## config.mk

```make
export PLATFORM = ihp-sg13g2
export DESIGN_NAME = pwm_deserializer
export DESIGN_NICKNAME = d
export VERILOG_FILES = /design/src/rtl/pwm_deserializer.sv
export SDC_FILE = /design/constraint.sdc
export NUM_CORES = 1
export LEC_CHECK = 0
export BUFFER_PORTS_ARGS = -buffer_cell sg13g2_buf_2
export CAP_MARGIN = 5
export CORE_MARGIN = 25
export CORE_UTILIZATION = 55
export CTS_BUF_LIST = sg13g2_buf_8
export DETAILED_ROUTE_END_ITERATION = 10
export PLACE_DENSITY = 0.74
export SKIP_CTS_REPAIR_TIMING = 1
export SLEW_MARGIN = 20
export SYNTH_ARGS = -nofsm -noshare
export SYNTH_HDL_FRONTEND = slang
export SYNTH_SLANG_ARGS = --single-unit
```

## constraint.sdc

```tcl
create_clock -name clk -period 2.2 [get_ports clk]
set_input_delay 0.22 -clock clk [delete_from_list [all_inputs] [get_ports clk]]
set_output_delay 0.22 -clock clk [all_outputs]
set_load 0.01 [all_outputs]
```

## src/rtl/pwm_deserializer.sv

```systemverilog
// PWM decoder: measures period and high time, reports duty on a 0..1023 scale 11 cycles after each closing rising edge.
// Optional PWM_DESERIALIZER_FILTER_EN adds a 3-sample glitch filter on the synchronized input.
module pwm_deserializer #(
  parameter  int PERIOD_WIDTH_NS = 1000,
  parameter  int SYS_FREQ_MHZ    = 50,
  localparam int PERIOD          = PERIOD_WIDTH_NS * SYS_FREQ_MHZ / 1000,
  localparam int TIMEOUT         = 2 * PERIOD,
  localparam int CNT_BITS        = $clog2(TIMEOUT) + 1
) (
  input  logic                clk,
  input  logic                reset,
  input  logic                pwm_in,
  output logic [9:0]          duty_cycle,
  output logic                duty_valid,
  output logic [CNT_BITS-1:0] period_cycles,
  output logic                signal_lost,
  output logic                overrun
);

  localparam int DW = CNT_BITS + 10;

  typedef enum logic [1:0] {IDLE, HIGH, LOW} state_t;

  state_t              state, state_nxt;
  logic [CNT_BITS-1:0] per_cnt, high_cnt, per_nxt, high_nxt;
  logic                handoff, timeout;
  logic                sync1, sync2, sync3;
  logic                rise, fall, cur_level;

  logic                div_busy;
  logic [3:0]          div_step;
  logic [DW-1:0]       div_rem, div_den;
  logic [9:0]          div_q;
  logic [CNT_BITS-1:0] div_per;

  always_ff @(posedge clk or negedge reset) begin
    if (!reset) begin
      sync1 <= 1'b0;
      sync2 <= 1'b0;
      sync3 <= 1'b0;
    end else begin
      sync1 <= pwm_in;
      sync2 <= sync1;
      sync3 <= sync2;
    end
  end

`ifdef PWM_DESERIALIZER_FILTER_EN
  logic sync4, level, accept;

  // A new level is taken only when three consecutive samples agree.
  assign accept    = (sync2 == sync3) && (sync3 == sync4) && (sync2 != level);
  assign rise      = accept & sync2;
  assign fall      = accept & ~sync2;
  assign cur_level = level;

  always_ff @(posedge clk or negedge reset) begin
    if (!reset) begin
      sync4 <= 1'b0;
      level <= 1'b0;
    end else begin
      sync4 <= sync3;
      if (accept) level <= sync2;
    end
  end
`else
  assign rise      = sync2 & ~sync3;
  assign fall      = ~sync2 & sync3;
  assign cur_level = sync2;
`endif

  function automatic logic [CNT_BITS-1:0] sat_inc(input logic [CNT_BITS-1:0] v);
    return (&v) ? v : v + CNT_BITS'(1);
  endfunction

  always_ff @(posedge clk or negedge reset) begin
    if (!reset) begin
      state    <= IDLE;
      per_cnt  <= '0;
      high_cnt <= '0;
    end else begin
      state    <= state_nxt;
      per_cnt  <= per_nxt;
      high_cnt <= high_nxt;
    end
  end

  always_comb begin
    state_nxt = state;
    per_nxt   = per_cnt;
    high_nxt  = high_cnt;
    handoff   = 1'b0;
    timeout   = 1'b0;
    case (state)
      IDLE: begin
        if (rise) begin
          state_nxt = HIGH;
          per_nxt   = CNT_BITS'(1);
          high_nxt  = CNT_BITS'(1);
        end
      end
      HIGH, LOW: begin
        if (per_cnt >= CNT_BITS'(TIMEOUT)) begin
          timeout   = 1'b1;
          state_nxt = IDLE;
          per_nxt   = '0;
          high_nxt  = '0;
        end else if (state == HIGH) begin
          // The falling-edge cycle already belongs to the low phase.
          per_nxt = sat_inc(per_cnt);
          if (fall) state_nxt = LOW;
          else      high_nxt  = sat_inc(high_cnt);
        end else if (rise) begin
          handoff   = 1'b1;
          state_nxt = HIGH;
          per_nxt   = CNT_BITS'(1);
          high_nxt  = CNT_BITS'(1);
        end else begin
          per_nxt = sat_inc(per_cnt);
        end
      end
      default: state_nxt = IDLE;
    endcase
  end

  // Restoring divider: quotient bit i is set when rem >= per << i, MSB first.
  always_ff @(posedge clk or negedge reset) begin
    if (!reset) begin
      div_busy      <= 1'b0;
      div_step      <= '0;
      div_rem       <= '0;
      div_den       <= '0;
      div_q         <= '0;
      div_per       <= '0;
      duty_cycle    <= '0;
      duty_valid    <= 1'b0;
      period_cycles <= '0;
      signal_lost   <= 1'b0;
      overrun       <= 1'b0;
    end else begin
      duty_valid <= 1'b0;
      if (state == IDLE && rise) signal_lost <= 1'b0;
      if (timeout) begin
        div_busy      <= 1'b0;
        duty_cycle    <= cur_level ? 10'd1023 : 10'd0;
        period_cycles <= '0;
        duty_valid    <= 1'b1;
        signal_lost   <= 1'b1;
      end else begin
        if (div_busy) begin
          if (div_step != 4'd0) begin
            if (div_rem >= div_den) begin
              div_rem <= div_rem - div_den;
              div_q   <= {div_q[8:0], 1'b1};
            end else begin
              div_q   <= {div_q[8:0], 1'b0};
            end
            div_den  <= div_den >> 1;
            div_step <= div_step - 4'd1;
          end else begin
            duty_cycle    <= div_q;
            period_cycles <= div_per;
            duty_valid    <= 1'b1;
            div_busy      <= 1'b0;
          end
        end
        if (handoff) begin
          if (div_busy) begin
            overrun <= 1'b1;
          end else begin
            div_busy <= 1'b1;
            div_step <= 4'd10;
            div_rem  <= DW'(high_cnt) * DW'(1023);
            div_den  <= DW'(per_cnt) << 9;
            div_q    <= '0;
            div_per  <= per_cnt;
          end
        end
      end
    end
  end

endmodule
```

Word-level counts from Yosys, hierarchy flattened
Index checks and enable logic that the tools add are counted.
{"block": "totals", "register_bits": 101, "inputBits": 3, "out_inout_bits": 21, "word_cells": 109}
{"block": "op_classes", "add_sub_neg": 4, "n_mul": 1, "n_lt_le_gt_ge": 2, "eq_ne": 7, "n_mux": 58, "n_bitwise": 6, "n_reduce_logical": 14}
{"operator": "$mux 18", "n": 9}
{"operator": "$mux 8", "n": 13}
{"operator": "$mux 10", "n": 8}
{"operator": "$pmux 8 s2", "n": 2}
{"operator": "$ge 18x18->1", "n": 1}
{"operator": "$mul 8x10->18 const B", "n": 1}
{"operator": "$sub 18x18->18", "n": 1}
{"operator": "$mux 1", "n": 17}
{"operator": "$add 8x1->8 const B", "n": 2}
{"operator": "$mux 4", "n": 4}
{"operator": "$reduce_and 8->1", "n": 2}
{"operator": "$ne 4x4->1 const B", "n": 3}
{"operator": "$reduce_and 3->1", "n": 3}
{"operator": "$ge 8x7->1 const B", "n": 1}
{"operator": "$mux 2", "n": 4}
{"operator": "$reduce_bool 2->1", "n": 3}
{"operator": "$ne 2x2->1 const B", "n": 2}
{"operator": "$not 1->1", "n": 4}
{"operator": "$pmux 2 s2", "n": 1}
{"operator": "$reduce_and 2->1", "n": 2}
{"operator": "$reduce_bool 4->1", "n": 1}
{"operator": "$sub 4x1->4 const B", "n": 1}
{"operator": "$and 1x1->1", "n": 2}
{"operator": "$eq 2x1->1 const B", "n": 1}
{"operator": "other kinds (4)", "n": 4}

Longest topological paths before layout
Gate-level depths: netlist of run 1.
{"block": "depth", "depth_word": 8, "ltp_mapped": 14, "mapped_depth_nobuf": 11}

Worst setup path after synthesis of run 1
OpenSTA, ideal clock, no wires.
{"block": "synth_path", "path_kind": "reg2reg", "start": "register high_cnt[2]", "end": "register high_cnt[6]", "setup_time_ps": 129, "arrival_ps": 1594, "slack_ps": 477, "path_stages_with_launch": 12, "path_buffers": 1, "synth_period_minus_slack_ps": 1723, "path_cell_list": "dfrbpq_1 buf_4 nand3_1 and3_1 nor4_2 xnor2_1 a22oi_1 nor2_1 o21ai_1 and3_2 nand3_1 o21ai_1"}
{"block": "synth_between", "elab_chain_len": 6}
{"item": "start: declaration", "line": "25", "rtl": "logic [CNT_BITS-1:0] per_cnt, high_cnt, per_nxt, high_nxt;"}
{"item": "start signal: assignment", "line": "84", "rtl": "high_cnt <= high_nxt;"}
{"item": "$add 8x1->8", "line": "73", "rtl": "return (&v) ? v : v + CNT_BITS'(1);"}
{"item": "$mux 8", "line": "73"}
{"item": "$mux 8", "line": "111", "rtl": "if (fall) state_nxt = LOW;"}
{"item": "$mux 8", "line": "108", "rtl": "end else if (state == HIGH) begin"}
{"item": "$mux 8", "line": "103", "rtl": "if (per_cnt >= CNT_BITS'(TIMEOUT)) begin"}
{"item": "$pmux 8 s2", "line": "94", "rtl": "case (state)"}
Several ways; a longest one is shown, not always the timed one. The select of a mux whose other input is x is not followed.
A chain may end at the register's enable or synchronous reset.

Worst setup path after layout of run 1
{"block": "layout_path", "start": "register div_den[14]", "end": "register div_rem[5]"}
{"block": "layout_between", "elab_chain_len": 6}
{"item": "start: declaration", "line": "32", "rtl": "logic [DW-1:0] div_rem, div_den;"}
{"item": "start signal: assignment", "line": "158", "rtl": "div_den <= div_den >> 1;"}
{"item": "start signal: assignment", "line": "174", "rtl": "div_den <= DW'(per_cnt) << 9;"}
{"item": "$ge 18x18->1 (*)", "line": "152", "rtl": "if (div_rem >= div_den) begin"}
{"item": "$mux 18 (*)", "line": "152"}
{"item": "$mux 18 (*)", "line": "151", "rtl": "if (div_step != 4'd0) begin"}
{"item": "$mux 18 (*)", "line": "150", "rtl": "if (div_busy) begin"}
{"item": "$mux 18", "line": "168", "rtl": "if (div_busy) begin"}
{"item": "$mux 18 (*)", "line": "167", "rtl": "if (handoff) begin"}
{"item": "end signal: assignment", "line": "153", "rtl": "div_rem <= div_rem - div_den;"}
{"item": "end signal: assignment", "line": "173", "rtl": "div_rem <= DW'(high_cnt) * DW'(1023);"}
{"item": "end: declaration", "line": "32"}
Every way passes the cells marked *; elsewhere a longest branch is shown, timed or not.

==> qor.csv, run 1 <==
metric;value;unit
top post-synthesis cells by area;dfrbpq_1, o21ai_1, nand2_1;
Metal4 WL;1.55;mm
Top Metal Used;Metal5;
max-fanout violation count;1;
CTS tree;built;
area post-placement;12100;µm²
clock sinks;98;
Layout Utilization;60.6;%
Max Cap Viol;0;
status;complete, but fails checks;
post-synth top area cell;dfrbpq_1;
GP Congestion;0.503;
fillcell total;1141;
Tapcell Cnt;0;
Layout Skew;5.83;ps
DP Wirelength;18.5;mm
post-layout minimum cycle time;2070;ps
part of the Yosys area used for sequential elements;40.5;%
most frequent cells in the layout;nand2_1, o21ai_1, dfrbpq_1;
post-synth top area share;40.5;%
gr usage total;8.18;%
Die W;197;µm
critical path's slowest cell;dfrbpq_1;
WL Metal3;10.4;mm
Tot Pwr;7.49;mW
setup violators final;0;
most common cell after layout, fill and taps aside;nand2_1;
I/O pin cnt;24;
Metal2 wire length;12.0;mm
drt total wl;24.0;mm
Syn Nets;854;
NumNets Final;927;
antenna viol nets, final;0;
total number of vias;6479;
Area Growth Syn to Fin;7.09;%
Slew Limit Fails;0;
synth warn;1;
Num CTS Buffers;17;
largest net degree at the start of global routing;17;
crit path kind;flip-flop to flip-flop;
Max IR drop VDD;0.00679;V
First-pass DRT Iterations;6;
cell count after synthesis;851;
Hold WC Path Type;input port to flip-flop;
crit-path max FO;8;
Post-Syn Area;11900;µm²
Register Area;4800;µm²
failing checks;fanout limit;
share of cells above drive strength 1;7.69;%
H-Tree Depth;4;
Avg Inst Size Synth;13.9;µm²
Vias/cell;6.92;
Rel. slew slack;81.5;%
final instance area;12700;µm²
residual DRC count;0;
Crit path max-delay family;simple AND/OR/NAND/NOR gates;
wire per inst;25.6;µm
first-pass GRT wire length;38.5;mm
top_reg_cell synth;dfrbpq_1;
Hold Violations, Final;0;
core area;21000;µm²
worst-margin pin slew;465;ps
Initial Util;56.6;%
Clock transition at path regs;40;ps
Simple-Gate Fraction of Synth Area;26.6;%
worst path required time;2280;ps
Synth cell types;40;
XOR/XNOR Fraction of Synth Area;4.04;%
post-synthesis sequential element count;98;
final std cells w/o fill;936;
Pwr Density;590;nW/µm²
DIE AREA;38700;µm²
complex-gate fraction of the synthesized area;20.1;%
placed cell count;900;
clock buffer depth;2;
CTS root buffer;buf_8;
CP arrival;2150;ps
FP Rows;38;
Bufs and invs on worst path;4;
Worst setup EP type;flip-flop;
Final period util;94.3;%
Max Fclk;0.482;GHz
crit-path cells;nand2b_2 > a21oi_2 > o21ai_1 > nand3b_1 > buf_4 > nor4_2 > nor4_2 > a221oi_1 > o21ai_1 > buf_8 > buf_2 > buf_1 > nor2_1 > nor3_1 > nor4_1;
Multi-input gate area;6240;µm²
Skew-Pair Late Insertion Delay;230;ps
mux cell area share after synthesis;1.68;%
largest family of logic cells by synthesized area;simple AND/OR/NAND/NOR gates;
Pleak;574;nW
Crit path largest cell delay;210;ps
Antenna diodes;0;
gr ovfl total;0;
startpoint types;flip-flop;
port bufs;22;
vias in the first global route;6075;
initial antenna violation count;0;
initial DRC count;487;
height of the die;197;µm
[per-stage QoR]
| stage | hold slack, ps | setup WS [ps] | TNS, ps |
|---|---|---|---|
| after floorplan | 184 | 477 | 0 |
| after global placement | 186 | 157 | 0 |
| after detailed placement | 184 | 28.7 | 0 |
| after CTS | 59.4 | -7.67 | -7.67 |
| after global routing | 47.4 | -12.7 | -17.1 |
| final | 73.4 | 126 | 0 |
[state kept, by name (all words and copies together) (netlist names), 2 cells and up]
name           flops
div_den           18
div_rem           18
div_q             10
duty_cycle        10
high_cnt           8
div_per            7
per_cnt            7
period_cycles      7
div_step           4
state              2
[cell usage after synthesis, drive strengths merged, types with 11 or more instances]
cell      n
nand2   118
o21ai   104
dfrbpq   98
a21oi    89
nor2     77
buf      66
inv      39
nand2b   29
nand3    29
nor3     24
xnor2    23
a221oi   19
nor4     18
a22oi    16
nor2b    14
a21o     13
or2      13
mux2     11
[per-layer routing]
| metal | GRT usage [%] | vias up |
|---|---|---|
| Metal1 | - | 3159 |
| Metal2 | 20.9 | 3011 |
| Metal3 | 12.5 | 307 |
| Metal4 | 0.251 | 2 |
| Metal5 | 0 | - |
[where the power goes]
part,total (mW),internal (mW),switching [mW]
sequential,3.58,3.21,0.378
clock,1.05,0.583,0.468
combinational,2.86,1.19,1.67
total,7.49,4.97,2.52
[final cells by class]
| type | instances | area share [%] |
|---|---|---|
| timing repair buffer | 120 | 7.55 |
| clock inverter | 14 | 0.600 |
| tie | 1 | 0.0572 |
| inverter | 39 | 1.70 |
| multi-input combinational | 647 | 49.1 |
| sequential | 98 | 37.8 |
| clock buffer | 17 | 3.16 |
[path summary, 6_finish.rpt]
path,start,end,slack [ps],cells after the start
min,pwm_in,sync1$_DFF_PN0_,70,1
min in group asynchronous,reset,div_den[5]$_DFFE_PN0N_,210,1
max,div_den[14]$_DFFE_PN0N_,div_rem[5]$_DFFE_PN0N_,130,15
max reg2reg,div_den[14]$_DFFE_PN0N_,div_rem[5]$_DFFE_PN0N_,130,15
min reg2reg,sync1$_DFF_PN0_,cur_level$_DFF_PN0_,190,0
max in group asynchronous,reset,div_q[7]$_DFFE_PN0N_,1370,4
[logic make-up after synthesis]
group,Yosys count
flops,98
buf+inv,105
simple gates,362
compound gates,241
mux,11
xor+xnor,33
other cells,1
Note: power is estimated with default switching activity, not from simulation.
==> inputs of run 2 (changes only) <==
--- a/config.mk
+++ b/config.mk
@@ -8,10 +8,10 @@
 export BUFFER_PORTS_ARGS = -buffer_cell sg13g2_buf_2
 export CAP_MARGIN = 5
 export CORE_MARGIN = 25
-export CORE_UTILIZATION = 55
+export CORE_UTILIZATION = 64
 export CTS_BUF_LIST = sg13g2_buf_8
 export DETAILED_ROUTE_END_ITERATION = 10
-export PLACE_DENSITY = 0.74
+export PLACE_DENSITY = 0.84
 export SKIP_CTS_REPAIR_TIMING = 1
 export SLEW_MARGIN = 20
 export SYNTH_ARGS = -nofsm -noshare
==> qor.csv, run 2 (synthesis results as in run 1) <==
metric;value;unit
residual DRC count;0;
Tapcell Cnt;0;
share of cells above drive strength 1;7.14;%
Final period util;92.9;%
port bufs;22;
Max Fclk;0.489;GHz
Initial Util;66.2;%
critical path's slowest cell;dfrbpq_1;
max-fanout violation count;1;
vias in the first global route;6211;
crit-path max FO;8;
GP Congestion;0.506;
Layout Skew;5.78;ps
clock sinks;98;
most common cell after layout, fill and taps aside;nand2_1;
Hold WC Path Type;input port to flip-flop;
initial antenna violation count;0;
failing checks;fanout limit;
Max Cap Viol;0;
clock buffer depth;2;
Rel. slew slack;83.4;%
Crit path largest cell delay;190;ps
CTS root buffer;buf_8;
drt total wl;24.1;mm
gr ovfl total;0;
first-pass GRT wire length;38.9;mm
Die W;186;µm
Num CTS Buffers;17;
core area;17900;µm²
DIE AREA;34600;µm²
Area Growth Syn to Fin;7.09;%
startpoint types;flip-flop;
most frequent cells in the layout;nand2_1, o21ai_1, dfrbpq_1;
Worst setup EP type;flip-flop;
H-Tree Depth;4;
Clock transition at path regs;30;ps
Pwr Density;592;nW/µm²
Tot Pwr;7.51;mW
antenna viol nets, final;0;
crit-path cells;inv_1 > nor2_1 > nor4_1 > nand3b_1 > buf_4 > nor4_2 > nor4_2 > a221oi_1 > o21ai_1 > buf_2 > buf_2 > nor4_1 > nand2b_1 > a221oi_1;
fillcell total;853;
worst path required time;2300;ps
CTS tree;built;
Hold Violations, Final;0;
initial DRC count;623;
post-layout minimum cycle time;2040;ps
FP Rows;35;
Antenna diodes;0;
Crit path max-delay family;simple AND/OR/NAND/NOR gates;
NumNets Final;930;
largest net degree at the start of global routing;17;
wire per inst;25.6;µm
setup violators final;0;
First-pass DRT Iterations;5;
unrepaired setup endpoints after global routing;true;
crit path kind;flip-flop to flip-flop;
height of the die;186;µm
DP Wirelength;18.2;mm
worst-margin pin slew;415;ps
Vias/cell;7.02;
Pleak;393;nW
status;complete, but fails checks;
total number of vias;6588;
I/O pin cnt;24;
Slew Limit Fails;0;
worst hold slack;77.6;ps
Max IR drop VDD;0.00804;V
CP arrival;2140;ps
Bufs and invs on worst path;4;
gr usage total;9.47;%
Top Registers;div_den (18), div_rem (18);
Skew-Pair Late Insertion Delay;230;ps
[run 2: final cells by class]
cell class	instances	area (µm²)	area share, %
Multi-Input combinational cell	647	6230	49.1
Clock buffer	17	401	3.16
Inverter	39	214	1.69
Sequential cell	98	4800	37.8
Timing Repair Buffer	123	965	7.60
Clock inverter	14	76.2	0.600
Tie cell	1	7.26	0.0572
[run 2: worst register-to-register path, stage by stage (launching register included)]
cell and delay [ps]:
dfrbpq_1 190, inv_1 110, nor2_1 90, nor4_1 190, nand3b_1 120, buf_4 110, nor4_2 150, nor4_2 90
a221oi_1 120, o21ai_1 110, buf_2 130, buf_2 130, nor4_1 180, nand2b_1 120, a221oi_1 70
[run 2: report_power, final]
group	internal [mW]	switching (mW)
sequential	3.21	0.372
clock	0.583	0.476
combinational	1.16	1.72
total	4.95	2.57
[run 2: metal layers]
metal	global-route usage (%)	up-vias	wire length, µm
Metal5	0	-	120
Metal2	25.2	3065	12400
Metal4	0.249	18	1690
Metal3	13.7	322	9880
Metal1	-	3183	-
[run 2: stage by stage]
step / setup TNS (ps) / cell area, µm² / worst slack (ps) / utilization [%] / std cells
after CTS: 0 / 12600 / 61.8 / 70.3 / 929
after global routing: -37.4 / 12700 / -36.7 / 70.9 / 939
final: 0 / 12700 / 157 / 70.9 / 939
after floorplan: 0 / 11900 / 477 / - / 851
after global placement: 0 / 12100 / 209 / 67.6 / 898
after detailed placement: 0 / 12100 / 79.3 / 67.6 / 898
[run 2: worst paths after layout]
path,start,to,slack (ps),cells past startpoint
min,pwm_in,sync1$_DFF_PN0_,80,1
max reg2reg,div_den[12]$_DFFE_PN0N_,div_rem[3]$_DFFE_PN0N_,160,14
max in group asynchronous,reset,duty_cycle[0]$_DFFE_PN0P_,1250,4
max,div_den[12]$_DFFE_PN0N_,div_rem[3]$_DFFE_PN0N_,160,14
min in group asynchronous,reset,per_cnt[4]$_DFFE_PN0P_,210,1
min reg2reg,sync1$_DFF_PN0_,cur_level$_DFF_PN0_,190,0
==> inputs of run 3 (changes only) <==
--- a/config.mk
+++ b/config.mk
@@ -12,6 +12,7 @@
 export CTS_BUF_LIST = sg13g2_buf_8
 export DETAILED_ROUTE_END_ITERATION = 10
 export PLACE_DENSITY = 0.84
+export REMOVE_ABC_BUFFERS = 1
 export SKIP_CTS_REPAIR_TIMING = 1
 export SLEW_MARGIN = 20
 export SYNTH_ARGS = -nofsm -noshare
==> qor.csv, run 3 (synthesis results as in run 1) <==
metric;value;unit
max-fanout violation count;1;
Final period util;94.6;%
post-layout minimum cycle time;2080;ps
Skew-Pair Late Insertion Delay;230;ps
initial antenna violation count;0;
Layout Skew;11.2;ps
Pleak;400;nW
CP arrival;2190;ps
total number of vias;6579;
initial DRC count;535;
gr ovfl total;0;
antenna viol nets, final;0;
Antenna diodes;0;
largest net degree at the start of global routing;17;
GP Congestion;0.519;
CP most frequent cell;nand2b_1;
worst path required time;2300;ps
Crit path largest cell delay;270;ps
DP Wirelength;18.4;mm
CTS tree;built;
drt total wl;23.8;mm
Max Cap Viol;0;
Slew Limit Fails;0;
First-pass DRT Iterations;5;
most frequent cells in the layout;nand2_1, o21ai_1, dfrbpq_1;
Tapcell Cnt;0;
Bufs and invs on worst path;2;
worst-margin pin slew;461;ps
unrepaired setup endpoints after global routing;false;
failing checks;fanout limit;
crit-path cells;nand2b_1 > nand2b_1 > o21ai_1 > nor3_2 > nor4_2 > nor4_2 > a221oi_1 > o21ai_1 > buf_4 > buf_1 > nor2_1 > a21oi_1 > nand2b_1;
Top Registers;div_den (18), div_rem (18);
Die W;186;µm
vias in the first global route;6214;
Rel. slew slack;81.6;%
Num CTS Buffers;17;
height of the die;186;µm
worst hold slack;80.7;ps
startpoint types;flip-flop;
Hold Violations, Final;0;
gr usage total;9.35;%
Clock transition at path regs;30;ps
Max IR drop VDD;0.00777;V
crit path kind;flip-flop to flip-flop;
first-pass GRT wire length;38.6;mm
Worst setup EP type;flip-flop;
share of cells above drive strength 1;6.95;%
NumNets Final;926;
FP Rows;35;
I/O pin cnt;24;
Max Fclk;0.481;GHz
Area Growth Syn to Fin;6.84;%
fin worst setup slack;119;ps
Crit path max-delay family;simple AND/OR/NAND/NOR gates;
core area;17900;µm²
setup violators final;0;
H-Tree Depth;4;
pre-CTS setup slack;108;ps
fillcell total;837;
clock buffer depth;2;
setup TNS;0;ps
CTS root buffer;buf_8;
most common cell after layout, fill and taps aside;nand2_1;
status;complete, but fails checks;
crit-path max FO;7;
Worst R2R Setup Slack;120;ps
clock sinks;98;
port bufs;22;
critical path's slowest cell;nor4_2;
Vias/cell;7.04;
wire per inst;25.4;µm
Hold WC Path Type;input port to flip-flop;
Initial Util;66.2;%
DIE AREA;34600;µm²
residual DRC count;0;
Pwr Density;588;nW/µm²
-- run 3: cell types whose count changed in the layout (fill, tap and decap cells not counted) --
cell / delta
buf_2: -4
dfrbpq_2: +1
nand2b_2: +1
dfrbpq_1: -1
nand2b_1: -1
-- run 3: per-stage QoR --
| step | util (%) | cells | power [mW] | area, µm² |
|---|---|---|---|---|
| after global placement | 67.4 | 895 | 6.12 | 12100 |
| final | 70.7 | 935 | 7.45 | 12700 |
| after detailed placement | 67.4 | 895 | 6.27 | 12100 |
| after global routing | 70.7 | 935 | 7.86 | 12700 |
| after CTS | 70.1 | 926 | 7.33 | 12600 |
| after floorplan | - | 785 | 5.40 | 11200 |
-- run 3: metal layers --
metal | wire, µm | track usage [%] | vias to the layer above
Metal1 | - | - | 3167
Metal2 | 11800 | 24.1 | 3019
Metal3 | 10000 | 14.2 | 382
Metal4 | 1870 | 0.249 | 11
Metal5 | 91 | 0 | -
-- run 3: worst paths after layout --
path                                                end              startpoint  depth (start not counted)
min in group asynchronous       div_den[14]$_DFFE_PN0N_                   reset                          2
worst max register to register  div_rem[14]$_DFFE_PN0N_  div_den[2]$_DFFE_PN0N_                         13
worst min register to register      cur_level$_DFF_PN0_         sync1$_DFF_PN0_                          0
worst max-delay path            div_rem[14]$_DFFE_PN0N_  div_den[2]$_DFFE_PN0N_                         13
max in group asynchronous       div_rem[13]$_DFFE_PN0N_                   reset                          3
worst min-delay path                    sync1$_DFF_PN0_                  pwm_in                          1
-- run 3: where the power goes --
group / internal [mW] / switching (mW)
Combinational: 1.15 / 1.68
Clock: 0.583 / 0.463
Sequential: 3.21 / 0.374
-- run 3: layout make-up --
type | count | area (µm²) | area share (%)
timing repair buffer | 119 | 929 | 7.33
multi-input combinational | 647 | 6240 | 49.2
clock inverter | 14 | 76.2 | 0.602
tie | 1 | 7.26 | 0.0573
clock buffer | 17 | 401 | 3.17
inverter | 39 | 214 | 1.69
sequential | 98 | 4800 | 37.9
